File: config.mk
export PLATFORM = ihp-sg13g2
export DESIGN_NAME = e203_exu_oitf
export DESIGN_NICKNAME = d
export VERILOG_FILES = /design/src/rtl/e203_exu_oitf_pkg.sv /design/src/rtl/e203_exu_oitf_entry.sv /design/src/rtl/e203_exu_oitf.sv
export SDC_FILE = /design/constraint.sdc
export NUM_CORES = 1
export LEC_CHECK = 0
export BUFFER_PORTS_ARGS = -buffer_cell sg13g2_buf_2
export CAP_MARGIN = 40
export CORE_ASPECT_RATIO = 1.1
export CORE_MARGIN = 25
export CORE_UTILIZATION = 55
export CTS_BUF_LIST = sg13g2_buf_8
export DETAILED_ROUTE_END_ITERATION = 6
export PLACE_DENSITY = 0.83
export SLEW_MARGIN = 0
export SYNTH_ARGS = -nofsm -noshare
export SYNTH_HDL_FRONTEND = slang
export SYNTH_SLANG_ARGS = --single-unit
export TNS_END_PERCENT = 20
File: constraint.sdc
create_clock -name clk -period 1.84 [get_ports clk]
set_clock_uncertainty 0.05 [all_clocks]
set_input_delay 0.368 -clock clk [delete_from_list [all_inputs] [get_ports clk]]
set_output_delay 0.368 -clock clk [all_outputs]
set_load 0.005 [all_outputs]
File: src/rtl/e203_exu_oitf_pkg.sv
// Shared widths and the per-entry payload type for the outstanding
// instruction track FIFO (OITF) and its entry cells.
package e203_exu_oitf_pkg;

    localparam int E203_OITF_DEPTH  = 2;
    localparam int E203_ITAG_WIDTH  = 1;
    localparam int E203_RFIDX_WIDTH = 5;
    localparam int E203_PC_SIZE     = 32;

    typedef struct packed {
        logic                        rdwen;
        logic [E203_RFIDX_WIDTH-1:0] rdidx;
        logic [E203_PC_SIZE-1:0]     pc;
    } oitf_ent_t;

    // Smallest pointer width that can address every entry.
    function automatic int oitf_ptr_w(input int depth);
        int w;
        w = 1;
        while ((1 << w) < depth) w++;
        return w;
    endfunction

endpackage

File: src/rtl/e203_exu_oitf_entry.sv
// One OITF slot: valid bit, captured payload and the hazard comparators.
// Match outputs are raw; the source/rd enables are applied in the top.
module e203_exu_oitf_entry
    import e203_exu_oitf_pkg::*;
(
    input  logic                        clk,
    input  logic                        rst_n,
    input  logic                        alc,
    input  logic                        ret,
    input  oitf_ent_t                   ent_in,
    input  logic [E203_RFIDX_WIDTH-1:0] rs1idx,
    input  logic [E203_RFIDX_WIDTH-1:0] rs2idx,
    input  logic [E203_RFIDX_WIDTH-1:0] rs3idx,
    input  logic [E203_RFIDX_WIDTH-1:0] rdidx,
    output oitf_ent_t                   ent,
    output logic                        match_rs1,
    output logic                        match_rs2,
    output logic                        match_rs3,
    output logic                        match_rd
);

    logic vld;
    logic live;

    always_ff @(posedge clk or negedge rst_n) begin
        if (!rst_n) begin
            vld <= 1'b0;
        end else if (alc) begin
            vld <= 1'b1;
        end else if (ret) begin
            vld <= 1'b0;
        end
    end

    always_ff @(posedge clk or negedge rst_n) begin
        if (!rst_n) begin
            ent <= '0;
        end else if (alc) begin
            ent <= ent_in;
        end
    end

    // Registered state only: a retiring entry still matches this cycle,
    // an allocating one does not match until it is written.
    assign live      = vld & ent.rdwen;
    assign match_rs1 = live & (ent.rdidx == rs1idx);
    assign match_rs2 = live & (ent.rdidx == rs2idx);
    assign match_rs3 = live & (ent.rdidx == rs3idx);
    assign match_rd  = live & (ent.rdidx == rdidx);

endmodule

File: src/rtl/e203_exu_oitf.sv
// Outstanding instruction track FIFO for the long pipes: circular buffer
// with wrap-flag full/empty detection, zero-latency head read, hazard flags.
module e203_exu_oitf
    import e203_exu_oitf_pkg::*;
#(
    parameter int E203_OITF_DEPTH = e203_exu_oitf_pkg::E203_OITF_DEPTH,
    parameter int E203_ITAG_WIDTH = e203_exu_oitf_pkg::E203_ITAG_WIDTH
) (
    input  logic                        clk,
    input  logic                        rst_n,

    input  logic                        dis_ena,
    output logic                        dis_ready,
    output logic [E203_ITAG_WIDTH-1:0]  dis_ptr,

    input  logic                        disp_i_rdwen,
    input  logic [E203_RFIDX_WIDTH-1:0] disp_i_rdidx,
    input  logic [E203_PC_SIZE-1:0]     disp_i_pc,
    input  logic                        disp_i_rs1en,
    input  logic                        disp_i_rs2en,
    input  logic                        disp_i_rs3en,
    input  logic [E203_RFIDX_WIDTH-1:0] disp_i_rs1idx,
    input  logic [E203_RFIDX_WIDTH-1:0] disp_i_rs2idx,
    input  logic [E203_RFIDX_WIDTH-1:0] disp_i_rs3idx,

    output logic                        oitfrd_match_disprs1,
    output logic                        oitfrd_match_disprs2,
    output logic                        oitfrd_match_disprs3,
    output logic                        oitfrd_match_disprd,

    input  logic                        ret_ena,
    output logic [E203_ITAG_WIDTH-1:0]  ret_ptr,
    output logic [E203_RFIDX_WIDTH-1:0] ret_rdidx,
    output logic                        ret_rdwen,
    output logic [E203_PC_SIZE-1:0]     ret_pc,

    output logic                        oitf_empty
);

    localparam int DEPTH = E203_OITF_DEPTH;
    localparam int W     = E203_ITAG_WIDTH;
    localparam logic [W-1:0] LAST = W'(DEPTH - 1);

    logic [W-1:0] alc_ptr_r;
    logic [W-1:0] ret_ptr_r;
    logic         alc_flg_r;
    logic         ret_flg_r;
    logic         full;
    logic         alc_ok;
    logic         ret_ok;

    oitf_ent_t            ent_in;
    oitf_ent_t [DEPTH-1:0] ent;
    logic [DEPTH-1:0]     m_rs1;
    logic [DEPTH-1:0]     m_rs2;
    logic [DEPTH-1:0]     m_rs3;
    logic [DEPTH-1:0]     m_rd;

    assign full       = (alc_ptr_r == ret_ptr_r) & (alc_flg_r != ret_flg_r);
    assign oitf_empty = (alc_ptr_r == ret_ptr_r) & (alc_flg_r == ret_flg_r);
    // Readiness looks at registered occupancy only, so a slot freed by a
    // same-cycle retire becomes allocatable one cycle later.
    assign dis_ready  = ~full;
    assign alc_ok     = dis_ena & ~full;
    assign ret_ok     = ret_ena & ~oitf_empty;
    assign dis_ptr    = alc_ptr_r;
    assign ret_ptr    = ret_ptr_r;

    always_ff @(posedge clk or negedge rst_n) begin
        if (!rst_n) begin
            alc_ptr_r <= '0;
            alc_flg_r <= 1'b0;
        end else if (alc_ok) begin
            if (alc_ptr_r == LAST) begin
                alc_ptr_r <= '0;
                alc_flg_r <= ~alc_flg_r;
            end else begin
                alc_ptr_r <= alc_ptr_r + 1'b1;
            end
        end
    end

    always_ff @(posedge clk or negedge rst_n) begin
        if (!rst_n) begin
            ret_ptr_r <= '0;
            ret_flg_r <= 1'b0;
        end else if (ret_ok) begin
            if (ret_ptr_r == LAST) begin
                ret_ptr_r <= '0;
                ret_flg_r <= ~ret_flg_r;
            end else begin
                ret_ptr_r <= ret_ptr_r + 1'b1;
            end
        end
    end

    assign ent_in.rdwen = disp_i_rdwen;
    assign ent_in.rdidx = disp_i_rdidx;
    assign ent_in.pc    = disp_i_pc;

    for (genvar i = 0; i < DEPTH; i++) begin : g_ent
        e203_exu_oitf_entry u_ent (
            .clk       (clk),
            .rst_n     (rst_n),
            .alc       (alc_ok & (alc_ptr_r == W'(i))),
            .ret       (ret_ok & (ret_ptr_r == W'(i))),
            .ent_in    (ent_in),
            .rs1idx    (disp_i_rs1idx),
            .rs2idx    (disp_i_rs2idx),
            .rs3idx    (disp_i_rs3idx),
            .rdidx     (disp_i_rdidx),
            .ent       (ent[i]),
            .match_rs1 (m_rs1[i]),
            .match_rs2 (m_rs2[i]),
            .match_rs3 (m_rs3[i]),
            .match_rd  (m_rd[i])
        );
    end

    assign oitfrd_match_disprs1 = disp_i_rs1en & (|m_rs1);
    assign oitfrd_match_disprs2 = disp_i_rs2en & (|m_rs2);
    assign oitfrd_match_disprs3 = disp_i_rs3en & (|m_rs3);
    assign oitfrd_match_disprd  = disp_i_rdwen & (|m_rd);

    assign ret_rdidx = ent[ret_ptr_r].rdidx;
    assign ret_rdwen = ent[ret_ptr_r].rdwen;
    assign ret_pc    = ent[ret_ptr_r].pc;

    // The writeback arbiter must never retire from an empty FIFO.
    ret_on_empty: assert property (@(posedge clk) disable iff (!rst_n)
        !(ret_ena && oitf_empty));

endmodule

File: ihp-sg13g2_excerpts/config.mk
# From ihp-sg13g2/config.mk (excerpt)
# The design's config.mk overrides what is set with ?=.
export DONT_USE_CELLS += \
sg13g2_lgcp_1 \
sg13g2_sighold \
sg13g2_slgcp_1 \
sg13g2_dfrbp_2
export CORE_MARGIN ?= 17.5
export PLACE_DENSITY ?= 0.65
export MIN_ROUTING_LAYER    ?= Metal2
export MAX_ROUTING_LAYER    ?= Metal5
File: ihp-sg13g2_excerpts/tech.lef
# From ihp-sg13g2/lef/sg13g2_tech.lef (excerpt)
LAYER Metal1
  TYPE ROUTING ;
  DIRECTION HORIZONTAL ;
  PITCH 0.42 ;
  WIDTH 0.16 ;
END Metal1
LAYER Metal2
  TYPE ROUTING ;
  DIRECTION VERTICAL ;
  PITCH 0.48 ;
  WIDTH 0.20 ;
END Metal2
LAYER Metal3
  TYPE ROUTING ;
  DIRECTION HORIZONTAL ;
  PITCH 0.42 ;
  WIDTH 0.20 ;
END Metal3
LAYER Metal4
  TYPE ROUTING ;
  DIRECTION VERTICAL ;
  PITCH 0.48 ;
  WIDTH 0.20 ;
END Metal4
LAYER Metal5
  TYPE ROUTING ;
  DIRECTION HORIZONTAL ;
  PITCH 0.42 ;
  WIDTH 0.20 ;
END Metal5
# From ihp-sg13g2/lef/sg13g2_stdcell.lef (excerpt)
SITE CoreSite
  CLASS CORE ;
  SIZE 0.48 BY 3.78 ;
END CoreSite
File: ihp-sg13g2_excerpts/setRC.tcl
# From ihp-sg13g2/setRC.tcl (excerpt)
# kohm/um and pF/um, for estimates until the routed wires are extracted.
set_layer_rc -layer Metal2 -resistance 2.53519E-03 -capacitance 1.69121E-04
set_layer_rc -layer Metal3 -resistance 1.54329E-03 -capacitance 1.82832E-04
set_layer_rc -layer Metal4 -resistance 6.31424E-04 -capacitance 1.66454E-04
set_layer_rc -layer Metal5 -resistance 6.84051E-04 -capacitance 8.57431E-05
set_wire_rc -signal -resistance 2.07259E-03 -capacitance 1.73072E-04
set_wire_rc -clock -resistance 2.48603E-03 -capacitance 1.44812E-04
File: ihp-sg13g2_excerpts/cells.lib
/* Parts of the Liberty data used for synthesis and timing (excerpt, values as in the source).
   Cells: for some kinds of gate, the type with the most total area after synthesis of run 1. It
   also covers part of the worst setup path after synthesis of run 1. Some of that path's arcs have
   their delay table, with only the index points near the path's slews and loads. Of an arc's
   conditions, only those that set its delay on the path are kept. Other cells, attributes and
   tables are omitted. */
/* ihp-sg13g2/lib/sg13g2_stdcell_typ_1p20V_25C.lib */
library (sg13g2_stdcell_typ_1p20V_25C) {
  delay_model : table_lookup;
  capacitive_load_unit (1,pf);
  leakage_power_unit : "1pW";
  time_unit : "1ns";
  voltage_unit : "1V";
  input_threshold_pct_fall : 50;
  input_threshold_pct_rise : 50;
  nom_temperature : 25;
  nom_voltage : 1.2;
  output_threshold_pct_fall : 50;
  output_threshold_pct_rise : 50;
  slew_lower_threshold_pct_fall : 20;
  slew_lower_threshold_pct_rise : 20;
  slew_upper_threshold_pct_fall : 80;
  slew_upper_threshold_pct_rise : 80;
  operating_conditions (sg13g2_stdcell_typ_1p20V_25C) {
    process : 1;
    temperature : 25;
    voltage : 1.2;
  }
  lu_table_template (TIMING_DELAY_7x7ds1) {
    variable_1 : input_net_transition;
    variable_2 : total_output_net_capacitance;
  }
  cell (sg13g2_buf_1) {
    area : 7.2576;
    cell_leakage_power : 110.317;
    pin (X) {
      direction : "output";
      function : "A";
    }
    pin (A) {
      direction : "input";
      capacitance : 0.00226339;
    }
  }
  cell (sg13g2_dfrbpq_1) {
    area : 48.9888;
    cell_leakage_power : 510.516;
    pin (Q) {
      direction : "output";
      function : "IQ";
    }
    pin (CLK) {
      direction : "input";
      capacitance : 0.00276968;
    }
    pin (D) {
      direction : "input";
      capacitance : 0.00141962;
    }
    pin (RESET_B) {
      direction : "input";
      capacitance : 0.00508666;
    }
    ff (IQ,IQN) {
      clear : "RESET_B'";
      clocked_on : "CLK";
      next_state : "D";
    }
  }
  cell (sg13g2_mux2_1) {
    area : 18.144;
    cell_leakage_power : 246.339;
    pin (X) {
      direction : "output";
      function : "(!S*A0)+(S*A1)";
    }
    pin (A0) {
      direction : "input";
      capacitance : 0.00278055;
    }
    pin (A1) {
      direction : "input";
      capacitance : 0.00288461;
    }
    pin (S) {
      direction : "input";
      capacitance : 0.00505031;
    }
  }
  cell (sg13g2_nand4_1) {
    area : 10.8864;
    cell_leakage_power : 91.5718;
    pin (Y) {
      direction : "output";
      function : "!(A*B*C*D)";
      timing () {
        related_pin : "C";
        timing_sense : negative_unate;
        timing_type : combinational;
        cell_fall (TIMING_DELAY_7x7ds1) {
          index_1 ("0.0186, 0.0966, 0.174");
          index_2 ("0.001, 0.0234, 0.039");
          values ( \
            "0.0791897, 0.257114, 0.379621", \
            "0.10484, 0.287102, 0.410026", \
            "0.122763, 0.31317, 0.436788" \
          );
        }
      }
    }
    pin (A) {
      direction : "input";
      capacitance : 0.00287103;
    }
    pin (B) {
      direction : "input";
      capacitance : 0.00301034;
    }
    pin (C) {
      direction : "input";
      capacitance : 0.00302907;
    }
    pin (D) {
      direction : "input";
      capacitance : 0.00299934;
    }
  }
  cell (sg13g2_nor4_1) {
    area : 10.8864;
    pin (Y) {
      direction : "output";
      function : "!(A+B+C+D)";
      timing () {
        related_pin : "A";
        timing_sense : negative_unate;
        timing_type : combinational;
        cell_rise (TIMING_DELAY_7x7ds1) {
          index_1 ("0.0186, 0.0966, 0.174");
          index_2 ("0.001, 0.0234");
          values ( \
            "0.11587, 0.382602", \
            "0.141161, 0.408673", \
            "0.158012, 0.427982" \
          );
        }
      }
    }
    pin (A) {
      direction : "input";
      capacitance : 0.00298675;
    }
    pin (B) {
      direction : "input";
      capacitance : 0.003003;
    }
    pin (C) {
      direction : "input";
      capacitance : 0.00297233;
    }
    pin (D) {
      direction : "input";
      capacitance : 0.00283259;
    }
  }
  cell (sg13g2_o21ai_1) {
    area : 9.072;
    pin (Y) {
      direction : "output";
      function : "!((A1+A2)*B1)";
      timing () {
        related_pin : "B1";
        timing_sense : negative_unate;
        timing_type : combinational;
        when : "(!A1 * A2)";
        cell_rise (TIMING_DELAY_7x7ds1) {
          index_1 ("0.0186, 0.0966");
          index_2 ("0.001, 0.0234");
          values ( \
            "0.0262113, 0.103863", \
            "0.049992, 0.147256" \
          );
        }
      }
    }
    pin (A1) {
      direction : "input";
      capacitance : 0.00337155;
    }
    pin (A2) {
      direction : "input";
      capacitance : 0.0033406;
    }
    pin (B1) {
      direction : "input";
      capacitance : 0.00320963;
    }
  }
  cell (sg13g2_xnor2_1) {
    area : 14.5152;
    cell_leakage_power : 194.767;
    pin (Y) {
      direction : "output";
      function : "!(A^B)";
    }
    pin (A) {
      direction : "input";
      capacitance : 0.00562179;
    }
    pin (B) {
      direction : "input";
      capacitance : 0.00508831;
    }
  }
  cell (sg13g2_xor2_1) {
    area : 14.5152;
    pin (X) {
      direction : "output";
      function : "(A^B)";
      timing () {
        related_pin : "B";
        timing_sense : positive_unate;
        timing_type : combinational;
        when : "!A";
        cell_fall (TIMING_DELAY_7x7ds1) {
          index_1 ("0.0186, 0.0966");
          index_2 ("0.001, 0.0234");
          values ( \
            "0.0809645, 0.141876", \
            "0.112178, 0.174534" \
          );
        }
      }
    }
    pin (A) {
      direction : "input";
      capacitance : 0.00574527;
    }
    pin (B) {
      direction : "input";
      capacitance : 0.00513561;
    }
  }
}
# The excerpt's cells in the synthesized netlist of run 1
[synth_cells_by_type]
columns = ["cell", "count", "total_area_um2"]
rows = [
  ["dfrbpq_1", 82, 4017.1],
  ["mux2_1", 114, 2068.4],
  ["xnor2_1", 28, 406.4],
  ["xor2_1", 17, 246.8],
  ["buf_1", 15, 108.9],
  ["nand4_1", 8, 87.1],
  ["o21ai_1", 5, 45.4],
  ["nor4_1", 4, 43.5],
  ["types not in the excerpt (12)", 29, 304.8],
  ["total", 302, 7328.4],
]

# Cell delays on the worst setup path before layout of run 1
# No wires, ideal clock.
[synth_launch]
kind = "input -> output"
input_arrival_ns = 0.3680
[synth_arcs]
columns = ["cell", "arc", "edges", "input_transition_ns", "fanout", "load_pF", "cell_delay_ns"]
rows = [
  ["xor2_1", "B->X", "fall->fall", 0.0000, 1, 0.0030, 0.0790],
  ["nor4_1", "A->Y", "fall->rise", 0.0506, 1, 0.0031, 0.1517],
  ["nand4_1", "C->Y", "rise->fall", 0.1181, 1, 0.0031, 0.1273],
  ["o21ai_1", "B1->Y", "fall->rise", 0.0800, 1, 0.0050, 0.0616],
]
[synth_capture]
arrival_time_ns = 0.7876
required_ns = 1.4220
setup_slack_ns = 0.6344

==> results of run 1 <==
[logic make-up after synthesis]
group	Yosys count	share of synthesized area [%]
AO/OA/AOI/OAI	8	1.14
multiplexers	114	28.2
flip-flops	82	54.8
XOR/XNOR	45	8.91
AND/OR/NAND/NOR	27	3.66
buffers and inverters	26	3.24
[metrics by stage]
step	hold WS, ns	instance area [um^2]
after global placement	0.229	8340
after CTS	0.244	8820
after floorplan	0.216	7330
final	0.241	8820
after detailed placement	0.232	8340
after global routing	0.247	8820
[worst register-to-register path, stage delays in order, from the launching register on]
cell	delay [ns]
sg13g2_dfrbpq_1	0.19
sg13g2_xnor2_1	0.15
sg13g2_o21ai_1	0.41
sg13g2_buf_2	0.29
sg13g2_buf_8	0.14
sg13g2_mux2_1	0.16
[layer usage]
metal	global-route usage, %	vias to the layer above	part of all wire (%)
Metal3	10.3	47	40
Metal1	-	1409	-
Metal5	0	-	0
Metal4	0.134	0	1.7
Metal2	19.6	1202	59
[final cells by class]
| class | count | area, um^2 | area share [%] |
|---|---|---|---|
| sequential | 82 | 4020 | 45.6 |
| multi-input combinational | 194 | 3070 | 34.9 |
| timing repair buffer | 139 | 1240 | 14.0 |
| clock buffer | 17 | 401 | 4.55 |
| clock inverter | 14 | 76.2 | 0.864 |
| inverter | 2 | 10.9 | 0.123 |
[state kept, by name, summed over array words and instances, names as in the netlist]
register,count
g_ent.u_ent.vld,2
alc_flg_r,1
ret_ptr,1
g_ent.u_ent.ent,76
dis_ptr,1
ret_flg_r,1
[report_power, final]
| group | internal [W] | switching [W] |
|---|---|---|
| sequential | 0.00367 | 0.000446 |
| combinational | 0.00174 | 0.000992 |
| clock | 0.000695 | 0.000468 |
[final timing paths]
| path | startpoint | endpoint | depth (start not counted) |
|---|---|---|---|
| setup / recovery | ret_ptr | ret_pc[12] | 4 |
| hold / removal | ret_flg_r | ret_flg_r | 1 |
| setup reg to reg | alc_flg_r | g_ent[0].u_ent.ent[25] | 5 |
| hold reg to reg | ret_flg_r | ret_flg_r | 1 |
| max in group asynchronous | rst_n | g_ent[1].u_ent.ent[25] | 3 |
| min in group asynchronous | rst_n | g_ent[1].u_ent.ent[2] | 1 |
[cells in the final DEF (no fill, tap or decap)]
cell,n
sg13g2_nor4_1,4
sg13g2_nand4_1,8
sg13g2_nor2b_1,1
sg13g2_mux2_1,114
sg13g2_xor2_1,17
sg13g2_and3_1,1
sg13g2_a21o_1,3
sg13g2_and2_1,2
sg13g2_nand2b_1,2
sg13g2_o21ai_1,5
sg13g2_buf_8,19
sg13g2_buf_2,108
sg13g2_nand3b_1,1
sg13g2_nand2_1,3
sg13g2_inv_1,16
sg13g2_nand3_1,5
sg13g2_dfrbpq_1,82
sg13g2_buf_1,29
sg13g2_xnor2_1,28
==> tab_implementation.tex, run 1 <==
\begin{tabular}{lr}
\hline
Metric & Value \\
\hline
\multicolumn{2}{l}{\textbf{Clocking}} \\
CTS tree & built \\
Number of clock sinks seen by CTS & 82 \\
Clock slew at reported path FFs & 0.03 ns \\
Cell at the root of the clock tree & sg13g2\_buf\_8 \\
Hold buffers post-CTS & 0 \\
Number of buffers created by CTS & 17 \\
Number of buffers added for setup after CTS & 0 \\
Clock network latency to the later pin of the worst-skew pair & 0.22 ns \\
Quantity of gates resized following cts & 0 \\
Max H-tree Level & 4 \\
Maximum clock path buffer count & 2 \\
\multicolumn{2}{l}{\textbf{Drt}} \\
DRC violation total after the first TritonRoute iteration & 129 \\
Wire per inst & 31.7 um \\
Sum of Metal3 wire segment lengths after detailed routing & 5650 um \\
Final antenna-violating net count & 0 \\
Drt first pass iters & 4 \\
WL Metal2 & 8310 um \\
Metal4 WL post-DR & 236 um \\
Post-route DRC violation count & 0 \\
Via count & 2658 \\
Average via count per standard cell & 5.93 \\
Overall routed net length & 14200 um \\
\multicolumn{2}{l}{\textbf{Placed design}} \\
Number of buffers inserted by port buffering & 105 \\
HPWL Detailed & 11500 um \\
Routability congestion estimate from global placement & 0.538 \\
Post-Place Setup Slack & 0.289 ns \\
Cells after DPL & 417 \\
\multicolumn{2}{l}{\textbf{Die}} \\
Floorplan die width & 160 um \\
Initial standard-cell utilization of the core & 57.1\% \\
\# rows & 31 \\
Die Footprint & 27400 um\^{}2 \\
TAP cells & 0 \\
Chip Height & 171 um \\
Count of boundary I/O pins & 106 \\
Core area & 12800 um\^{}2 \\
\multicolumn{2}{l}{\textbf{Timing}} \\
Final worst-path setup slack & 0.191 ns \\
Headroom to the max-slew limit & 81.4\% \\
Crit share post-route & 89.6\% \\
Unrepaired setup endpoints after global routing & false \\
Count of pins over their slew limit & 0 \\
Final hold vios & 0 \\
Pins over their fanout limit & 1 \\
Final setup TNS & 0 ns \\
Least-Margin Pin Slew & 0.467 ns \\
Finish-stage setup viols & 0 \\
Achievable Freq & 606 MHz \\
Shortest clock period the worst path allows after layout & 1.65 ns \\
\multicolumn{2}{l}{\textbf{Yosys}} \\
Portion of synthesized cell area occupied by the leading cell type & 54.8\% \\
Number of synthesized register bits & 82 \\
Net count of the mapped netlist & 362 \\
Synth Cell Area & 7330 um\^{}2 \\
Share of the yosys chip area belonging to registers & 54.8\% \\
Synth warnings & 1 \\
Unique cell type count in the Yosys netlist & 20 \\
Count of mapped cells out of synthesis & 302 \\
Mean cell area of the mapped netlist & 24.3 um\^{}2 \\
Leading cell types by count after synthesis & 114 x sg13g2\_mux2\_1, 82 x sg13g2\_dfrbpq\_1, 28 x sg13g2\_xnor2\_1 \\
Yosys top cell by area & sg13g2\_dfrbpq\_1 \\
Cell with the most instances after synthesis & sg13g2\_mux2\_1 \\
Cell types occupying the most area after synthesis & sg13g2\_dfrbpq\_1 55\%, sg13g2\_mux2\_1 28\%, sg13g2\_xnor2\_1 5.5\% \\
Top FF cell, synth & sg13g2\_dfrbpq\_1 \\
\multicolumn{2}{l}{\textbf{Critical path}} \\
Worst path required time & 1.42 ns \\
Slowest cell on crit path & sg13g2\_dfrbpq\_1 \\
Kind of end point of the critical path & output port \\
Startpoint-to-endpoint class of the critical path & flop to output port \\
Cells along the critical path & buf\_2 > buf\_1 > mux2\_1 > buf\_2 \\
Maximum single-stage delay on the critical path & 0.25 ns \\
CP delay by family, top & buffers and inverters \\
Maximum fanout count along the critical path & 8 \\
Startpoint class of the critical path & flop \\
Arr. time, crit path & 1.23 ns \\
Count of buffering cells on the critical path with inverters included & 3 \\
Most common cell on crit path & sg13g2\_buf\_2 \\
Reg2reg setup slack & 0.33 ns \\
\multicolumn{2}{l}{\textbf{Global route}} \\
Pin count of the biggest net entering global routing & 17 \\
Via count of the first global-routing pass & 2994 \\
Global-route wire length before repair & 21700 um \\
Total global routing track utilization & 7.20\% \\
Overflow after GRT & 0 \\
Initial antenna violation count & 0 \\
\multicolumn{2}{l}{\textbf{Power}} \\
Static leakage & 314 nW \\
Final total power & 0.00801 W \\
Maximum vdd ir drop & 0.0157 V \\
Power density of the placed cells & 908 nW/um\^{}2 \\
\multicolumn{2}{l}{\textbf{Run status}} \\
Result of the run & finished with violations \\
Failing checks & fanout limit \\
\multicolumn{2}{l}{\textbf{Cells and area}} \\
Final core utilization & 68.7\% \\
\# fillers & 585 \\
Area growth, synth to finish & 20.3\% \\
Antenna cell count & 0 \\
Ratio of cells with drive above 1 in the final layout & 28.3\% \\
Nets & 496 \\
Post-Layout Cell Count & 448 \\
\multicolumn{2}{l}{\textbf{Flow run}} \\
Number of max-cap violations & 0 \\
\multicolumn{2}{l}{\textbf{Min path}} \\
Worst Hold Class & flop to flop \\
\hline
\end{tabular}
No activity file was read; power rests on OpenSTA's default activity.
==> run 2, diff against run 1 <==
- ABC_AREA: not set -> 1
- PLACE_DENSITY: 0.83 -> 0.82
==> run 2 against run 1 <==
The flow still finishes with violations (fanout limit); count of clock-buffer cells in the layout is the same; synthesized area grew 7.5%; routed wire length rose by 10%; setup slack improved by 0.033 ns; non-clock buffer count is 13 higher.
==> tab_implementation.tex, run 2 <==
\begin{tabular}{lr}
\hline
Metric & Value \\
\hline
\multicolumn{2}{l}{\textbf{Run status}} \\
Result of the run & finished with violations \\
Failing checks & fanout limit \\
\multicolumn{2}{l}{\textbf{Drt}} \\
Via count & 3558 (+34\%) \\
Overall routed net length & 15700 um (+10\%) \\
Average via count per standard cell & 5.65 (-4.8\%) \\
Final antenna-violating net count & 0 (unchanged) \\
Post-route DRC violation count & 0 (unchanged) \\
DRC violation total after the first TritonRoute iteration & 186 (+44\%) \\
Drt first pass iters & 4 (unchanged) \\
Wire per inst & 24.9 um (-21\%) \\
\multicolumn{2}{l}{\textbf{Clocking}} \\
Number of buffers added for setup after CTS & 0 (unchanged) \\
Cell at the root of the clock tree & sg13g2\_buf\_8 \\
Quantity of gates resized following cts & 0 (unchanged) \\
Clock network latency to the later pin of the worst-skew pair & 0.22 ns (about the same) \\
Number of clock sinks seen by CTS & 82 (unchanged) \\
Maximum clock path buffer count & 2 (unchanged) \\
Number of buffers created by CTS & 17 (unchanged) \\
Clock slew at reported path FFs & 0.03 ns (about the same) \\
CTS tree & built \\
Max H-tree Level & 4 (unchanged) \\
Hold buffers post-CTS & 0 (unchanged) \\
\multicolumn{2}{l}{\textbf{Global route}} \\
Pin count of the biggest net entering global routing & 17 (unchanged) \\
Via count of the first global-routing pass & 3668 (+23\%) \\
Global-route wire length before repair & 24300 um (+12\%) \\
Initial antenna violation count & 0 (unchanged) \\
Total global routing track utilization & 7.51\% (+0.31 points) \\
Overflow after GRT & 0 (unchanged) \\
\multicolumn{2}{l}{\textbf{Cells and area}} \\
Area growth, synth to finish & 16.3\% \\
Final core utilization & 66.9\% (-1.9 points) \\
Most frequent cells in the layout & 116 x sg13g2\_nand2\_1, 109 x sg13g2\_buf\_2, 82 x sg13g2\_o21ai\_1, 82 x sg13g2\_dfrbpq\_1, 70 x sg13g2\_inv\_1 \\
Nets & 678 (+37\%) \\
Leading cell type in the layout, fill and taps excluded & sg13g2\_nand2\_1 \\
Flip-flop count of the largest register, all copies and words added & 76 (unchanged) \\
Largest register by flop count & g\_ent.u\_ent.ent \\
Largest regs & g\_ent.u\_ent.ent (76), g\_ent.u\_ent.vld (2) \\
Antenna cell count & 0 (unchanged) \\
Ratio of cells with drive above 1 in the final layout & 20.2\% (-8.2 points) \\
\# fillers & 694 (+19\%) \\
\multicolumn{2}{l}{\textbf{Critical path}} \\
Reg2reg setup slack & 0.35 ns (+0.02 ns) \\
Count of buffering cells on the critical path with inverters included & 3 (unchanged) \\
Most common cell on crit path & sg13g2\_buf\_2 \\
Maximum single-stage delay on the critical path & 0.26 ns (about the same) \\
Arr. time, crit path & 1.20 ns (-0.03 ns) \\
Worst reg2reg startpoint & ret\_ptr \\
Worst path required time & 1.42 ns (about the same) \\
CP delay by family, top & buffers and inverters \\
Startpoint class of the critical path & flop \\
Maximum fanout count along the critical path & 8 (unchanged) \\
Kind of end point of the critical path & output port \\
Reg2reg path depth & 8 (+3) \\
Capturing point of the worst reg2reg path & g\_ent[0].u\_ent.ent[22] \\
Startpoint-to-endpoint class of the critical path & flop to output port \\
Cells along the critical path & buf\_2 > buf\_1 > mux2\_1 > buf\_2 \\
Slowest cell on crit path & sg13g2\_dfrbpq\_1 \\
\multicolumn{2}{l}{\textbf{Yosys}} \\
Synth warnings & 1 (unchanged) \\
Number of synthesized register bits & 82 (unchanged) \\
Top FF cell, synth & sg13g2\_dfrbpq\_1 \\
Cell with the most instances after synthesis & sg13g2\_nand2\_1 \\
Share of the yosys chip area belonging to registers & 51.0\% (-3.8 points) \\
Synth Cell Area & 7870 um\^{}2 (+7.5\%) \\
Count of mapped cells out of synthesis & 480 (+59\%) \\
Portion of synthesized cell area occupied by the leading cell type & 51.0\% (-3.8 points) \\
Leading cell types by count after synthesis & 116 x sg13g2\_nand2\_1, 82 x sg13g2\_dfrbpq\_1, 82 x sg13g2\_o21ai\_1 \\
Yosys top cell by area & sg13g2\_dfrbpq\_1 \\
Unique cell type count in the Yosys netlist & 18 (-10\%) \\
Cell types occupying the most area after synthesis & sg13g2\_dfrbpq\_1 51\%, sg13g2\_nand2\_1 11\%, sg13g2\_o21ai\_1 9.4\% \\
Net count of the mapped netlist & 540 (+49\%) \\
Mean cell area of the mapped netlist & 16.4 um\^{}2 (-32\%) \\
\multicolumn{2}{l}{\textbf{Min path}} \\
Startpoint of the most critical hold path & g\_ent[1].u\_ent.ent[5] \\
Cell depth of the worst min-delay path & 2 (+1) \\
Worst Hold Class & flop to flop \\
Destination of the worst hold path & g\_ent[1].u\_ent.ent[5] \\
\multicolumn{2}{l}{\textbf{Placed design}} \\
Routability congestion estimate from global placement & 0.564 (+4.7\%) \\
HPWL Detailed & 12600 um (+9.6\%) \\
Number of buffers inserted by port buffering & 105 (unchanged) \\
\multicolumn{2}{l}{\textbf{Die}} \\
Initial standard-cell utilization of the core & 57.5\% (+0.32 points) \\
Chip Height & 175 um (+2.6\%) \\
Die Footprint & 28800 um\^{}2 (+5.2\%) \\
Floorplan die width & 164 um (+2.5\%) \\
TAP cells & 0 (unchanged) \\
Core area & 13700 um\^{}2 (+6.8\%) \\
\# rows & 32 (+3.2\%) \\
Count of boundary I/O pins & 106 (unchanged) \\
\multicolumn{2}{l}{\textbf{Timing}} \\
Unrepaired setup endpoints after global routing & false \\
Finish-stage setup viols & 0 (unchanged) \\
Crit share post-route & 87.8\% (-1.8 points) \\
Achievable Freq & 619 MHz (+2.1\%) \\
Final hold vios & 0 (unchanged) \\
Final setup TNS & 0 ns (unchanged) \\
Headroom to the max-slew limit & 88.6\% (+7.2 points) \\
Shortest clock period the worst path allows after layout & 1.62 ns (-0.0333 ns) \\
Pins over their fanout limit & 1 (unchanged) \\
Least-Margin Pin Slew & 0.286 ns (-0.181 ns) \\
Count of pins over their slew limit & 0 (unchanged) \\
\multicolumn{2}{l}{\textbf{Flow run}} \\
Number of max-cap violations & 0 (unchanged) \\
\multicolumn{2}{l}{\textbf{Power}} \\
Static leakage & 337 nW (+7.3\%) \\
Maximum vdd ir drop & 0.00809 V (-48\%) \\
Power density of the placed cells & 842 nW/um\^{}2 (-7.3\%) \\
\hline
\end{tabular}
-- run 2: logic make-up after synthesis --
group                     count (synthesis)  share of synthesized area [%]
AOI/OAI and AO/OA                        91                           10.5
xor gates and xnor gates                 34                           6.27
DFF                                      82                           51.0
and+or+nand+nor                         149                           14.1
buffers and inverters                    89                           10.1
muxes                                    35                           8.06
-- run 2: power by group --
group	switching, W	internal, W
logic	0.00127	0.00126
registers	0.000418	0.00361
clock network	0.000464	0.000695
total	0.00215	0.00556
-- run 2: metal layers --
| metal | track usage [%] | wire (um) | up-vias |
|---|---|---|---|
| Metal1 | - | - | 1864 |
| Metal2 | 18.4 | 8090 | 1598 |
| Metal3 | 11.9 | 7010 | 96 |
| Metal4 | 0.452 | 574 | 0 |
| Metal5 | 0 | 0 | - |
-- run 2: worst max-delay path by stage --
stage / from / slack [ns] / depth (start not counted) / endpoint
3_5_place_dp: ret_ptr / 0.39 / 8 / g_ent[0].u_ent.ent[22]
4_1_cts: ret_ptr / 0.20 / 4 / ret_pc[16]
6_report: ret_ptr / 0.22 / 4 / ret_pc[16]
5_1_grt: ret_ptr / 0.14 / 4 / ret_pc[16]
2_1_floorplan: disp_i_rs3idx[0] / 0.72 / 7 / oitfrd_match_disprs3
3_3_place_gp: dis_ena / 0.47 / 5 / g_ent[1].u_ent.ent[9]
-- run 2: final cells by class --
cell class	count	area (um^2)	area share, %
Clock inverter	14	76.2	0.832
Sequential cell	82	4020	43.9
Clock buffer	17	401	4.38
Multi-Input combinational cell	309	3060	33.4
Timing Repair Buffer	152	1300	14.2
Inverter	56	305	3.33
-- run 2: per-stage QoR --
stage / worst slack (ns) / hold WS [ns] / instances / area, um^2 / power (W)
6_report: 0.224 / 0.236 / 630 / 9160 / 0.00772
4_1_cts: 0.203 / 0.241 / 630 / 9160 / 0.00778
3_5_place_dp: 0.387 / 0.231 / 599 / 8680 / 0.00660
5_1_grt: 0.139 / 0.254 / 630 / 9160 / 0.00821
2_1_floorplan: 0.723 / 0.217 / 480 / 7870 / 0.00579
3_3_place_gp: 0.470 / 0.227 / 598 / 8680 / 0.00649
-- run 2: tightest hold or removal path, cell delays in order (launching register included) --
cell             delay (ns)
sg13g2_dfrbpq_1        0.17
sg13g2_nand2_1         0.04
sg13g2_o21ai_1         0.04
==> run 3, diff against run 2 <==
- PLACE_DENSITY: 0.82 -> 0.89
==> run 3 against run 2 <==
The run still ends with fanout limit unresolved; critical path depth is the same; cell area grew 0.12%; final cell count shrank 0.16%; via count grew 0.31%; power grew 0.45%; utilization grew 0.079 points; global-route usage is essentially flat; maximum frequency grew 1.5%; clock power is essentially flat; register-to-register slack gained 0.13 ns; largest power group unchanged.
==> tab_implementation.tex, run 3 (synthesis results as in run 2) <==
\begin{tabular}{lr}
\hline
Metric & Value \\
\hline
\multicolumn{2}{l}{\textbf{Run status}} \\
Result of the run & finished with violations \\
Failing checks & fanout limit \\
\multicolumn{2}{l}{\textbf{Clocking}} \\
Number of clock sinks seen by CTS & 82 (unchanged) \\
Hold buffers post-CTS & 0 (unchanged) \\
Clock slew at reported path FFs & 0.03 ns (about the same) \\
Cell at the root of the clock tree & sg13g2\_buf\_8 \\
Clock network latency to the later pin of the worst-skew pair & 0.22 ns (about the same) \\
Maximum clock path buffer count & 2 (unchanged) \\
Number of buffers added for setup after CTS & 0 (unchanged) \\
CTS tree & built \\
Number of buffers created by CTS & 17 (unchanged) \\
Max H-tree Level & 4 (unchanged) \\
Quantity of gates resized following cts & 0 (unchanged) \\
\multicolumn{2}{l}{\textbf{Min path}} \\
Startpoint of the most critical hold path & g\_ent[0].u\_ent.ent[26] \\
Cell depth of the worst min-delay path & 2 (unchanged) \\
Worst Hold Class & flop to flop \\
Destination of the worst hold path & g\_ent[0].u\_ent.ent[26] \\
\multicolumn{2}{l}{\textbf{Critical path}} \\
Capturing point of the worst reg2reg path & g\_ent[1].u\_ent.ent[7] \\
Startpoint class of the critical path & flop \\
Kind of end point of the critical path & output port \\
Reg2reg setup slack & 0.48 ns (+0.13 ns) \\
Startpoint-to-endpoint class of the critical path & flop to output port \\
Worst reg2reg startpoint & ret\_ptr \\
Arr. time, crit path & 1.17 ns (-0.03 ns) \\
Worst path required time & 1.42 ns (about the same) \\
Maximum fanout count along the critical path & 8 (unchanged) \\
Crit path from & ret\_ptr \\
Reg2reg path depth & 6 (-2) \\
\multicolumn{2}{l}{\textbf{Timing}} \\
Final hold vios & 0 (unchanged) \\
Headroom to the max-slew limit & 88.3\% (-0.29 points) \\
Final setup TNS & 0 ns (unchanged) \\
Least-Margin Pin Slew & 0.293 ns (+0.00738 ns) \\
Shortest clock period the worst path allows after layout & 1.59 ns (-0.0233 ns) \\
Achievable Freq & 628 MHz (+1.5\%) \\
Pins over their fanout limit & 1 (unchanged) \\
Crit share post-route & 86.6\% (-1.3 points) \\
Unrepaired setup endpoints after global routing & false \\
Finish-stage setup viols & 0 (unchanged) \\
Count of pins over their slew limit & 0 (unchanged) \\
\multicolumn{2}{l}{\textbf{Drt}} \\
Wire per inst & 25.2 um (+1.1\%) \\
DRC violation total after the first TritonRoute iteration & 270 (+45\%) \\
Drt first pass iters & 4 (unchanged) \\
Average via count per standard cell & 5.67 (+0.47\%) \\
Via count & 3569 (+0.31\%) \\
Final antenna-violating net count & 0 (unchanged) \\
Overall routed net length & 15800 um (+0.97\%) \\
Post-route DRC violation count & 0 (unchanged) \\
\multicolumn{2}{l}{\textbf{Power}} \\
Final total power & 0.00775 W (+0.45\%) \\
Maximum vdd ir drop & 0.00982 V (+21\%) \\
Power density of the placed cells & 845 nW/um\^{}2 (+0.33\%) \\
Static leakage & 341 nW (+1.2\%) \\
\multicolumn{2}{l}{\textbf{Cells and area}} \\
Largest regs & g\_ent.u\_ent.ent (76), g\_ent.u\_ent.vld (2) \\
Leading cell type in the layout, fill and taps excluded & sg13g2\_nand2\_1 \\
Flip-flop count of the largest register, all copies and words added & 76 (unchanged) \\
Sequential cell area & 4020 um\^{}2 (unchanged) \\
Area of the multi-input gates & 3060 um\^{}2 (unchanged) \\
Antenna cell count & 0 (unchanged) \\
Area growth, synth to finish & 16.5\% \\
Ratio of cells with drive above 1 in the final layout & 20.8\% (+0.67 points) \\
Nets & 677 (-0.15\%) \\
\# fillers & 684 (-1.4\%) \\
Largest register by flop count & g\_ent.u\_ent.ent \\
Most frequent cells in the layout & 116 x sg13g2\_nand2\_1, 111 x sg13g2\_buf\_2, 82 x sg13g2\_o21ai\_1, 82 x sg13g2\_dfrbpq\_1, 70 x sg13g2\_inv\_1 \\
\multicolumn{2}{l}{\textbf{Die}} \\
TAP cells & 0 (unchanged) \\
Die Footprint & 28800 um\^{}2 (unchanged) \\
Floorplan die width & 164 um (unchanged) \\
Core area & 13700 um\^{}2 (unchanged) \\
Count of boundary I/O pins & 106 (unchanged) \\
Chip Height & 175 um (unchanged) \\
\# rows & 32 (unchanged) \\
Initial standard-cell utilization of the core & 57.5\% (unchanged) \\
\multicolumn{2}{l}{\textbf{Placed design}} \\
Number of buffers inserted by port buffering & 105 (unchanged) \\
HPWL Detailed & 12700 um (+0.81\%) \\
Routability congestion estimate from global placement & 0.574 (+1.9\%) \\
\multicolumn{2}{l}{\textbf{Global route}} \\
Initial antenna violation count & 0 (unchanged) \\
Pin count of the biggest net entering global routing & 17 (unchanged) \\
Total global routing track utilization & 7.55\% (+0.045 points) \\
Via count of the first global-routing pass & 3731 (+1.7\%) \\
Global-route wire length before repair & 24300 um (+0.26\%) \\
Overflow after GRT & 0 (unchanged) \\
\multicolumn{2}{l}{\textbf{Flow run}} \\
Number of max-cap violations & 0 (unchanged) \\
\hline
\end{tabular}
[run 3: changes by cell type in the layout (fill, tap and decap cells not counted), sizes merged]
cell / before / now
buf: 169 / 168
[run 3: routing by layer]
layer   routed length [um]  global-route usage (%)  vias up
Metal1                   -                       -     1864
Metal2                8320                    19.3     1594
Metal3                6860                    11.6      111
Metal4                 644                   0.125        0
Metal5                   0                       0        -
[run 3: area by class of cell]
| cell class | count | share of cell area, % |
|---|---|---|
| Timing Repair Buffer | 151 | 14.3 |
| Clock inverter | 14 | 0.831 |
| Sequential cell | 82 | 43.8 |
| Inverter | 56 | 3.32 |
| Multi-Input combinational cell | 309 | 33.4 |
| Clock buffer | 17 | 4.37 |
[run 3: how the worst max path moves through the flow]
stage / end / slack [ns]
4_1_cts: ret_pc[25] / 0.22
5_1_grt: ret_pc[25] / 0.12
3_3_place_gp: g_ent[1].u_ent.ent[27] / 0.52
2_1_floorplan: oitfrd_match_disprs3 / 0.72
3_5_place_dp: ret_pc[25] / 0.46
6_report: ret_pc[25] / 0.25
[run 3: worst max-delay path, stage by stage (launching register included)]
cell	delay [ns]
sg13g2_dfrbpq_1	0.27
sg13g2_buf_1	0.15
sg13g2_buf_1	0.23
sg13g2_mux2_1	0.22
sg13g2_buf_2	0.09
[run 3: stage by stage]
stage	instances	hold WS [ns]	util, %	instance area (um^2)	setup WS (ns)
CTS	629	0.241	66.9	9170	0.215
global route	629	0.250	66.9	9170	0.125
global placement	598	0.226	63.5	8690	0.515
detailed placement	598	0.231	63.5	8690	0.465
finish	629	0.239	66.9	9170	0.247
floorplan	480	0.217	-	7870	0.723
[run 3: power by group]
group	switching [W]	internal [W]
clock network	0.000468	0.000695
registers	0.000413	0.00361
logic	0.00129	0.00128
total	0.00217	0.00558
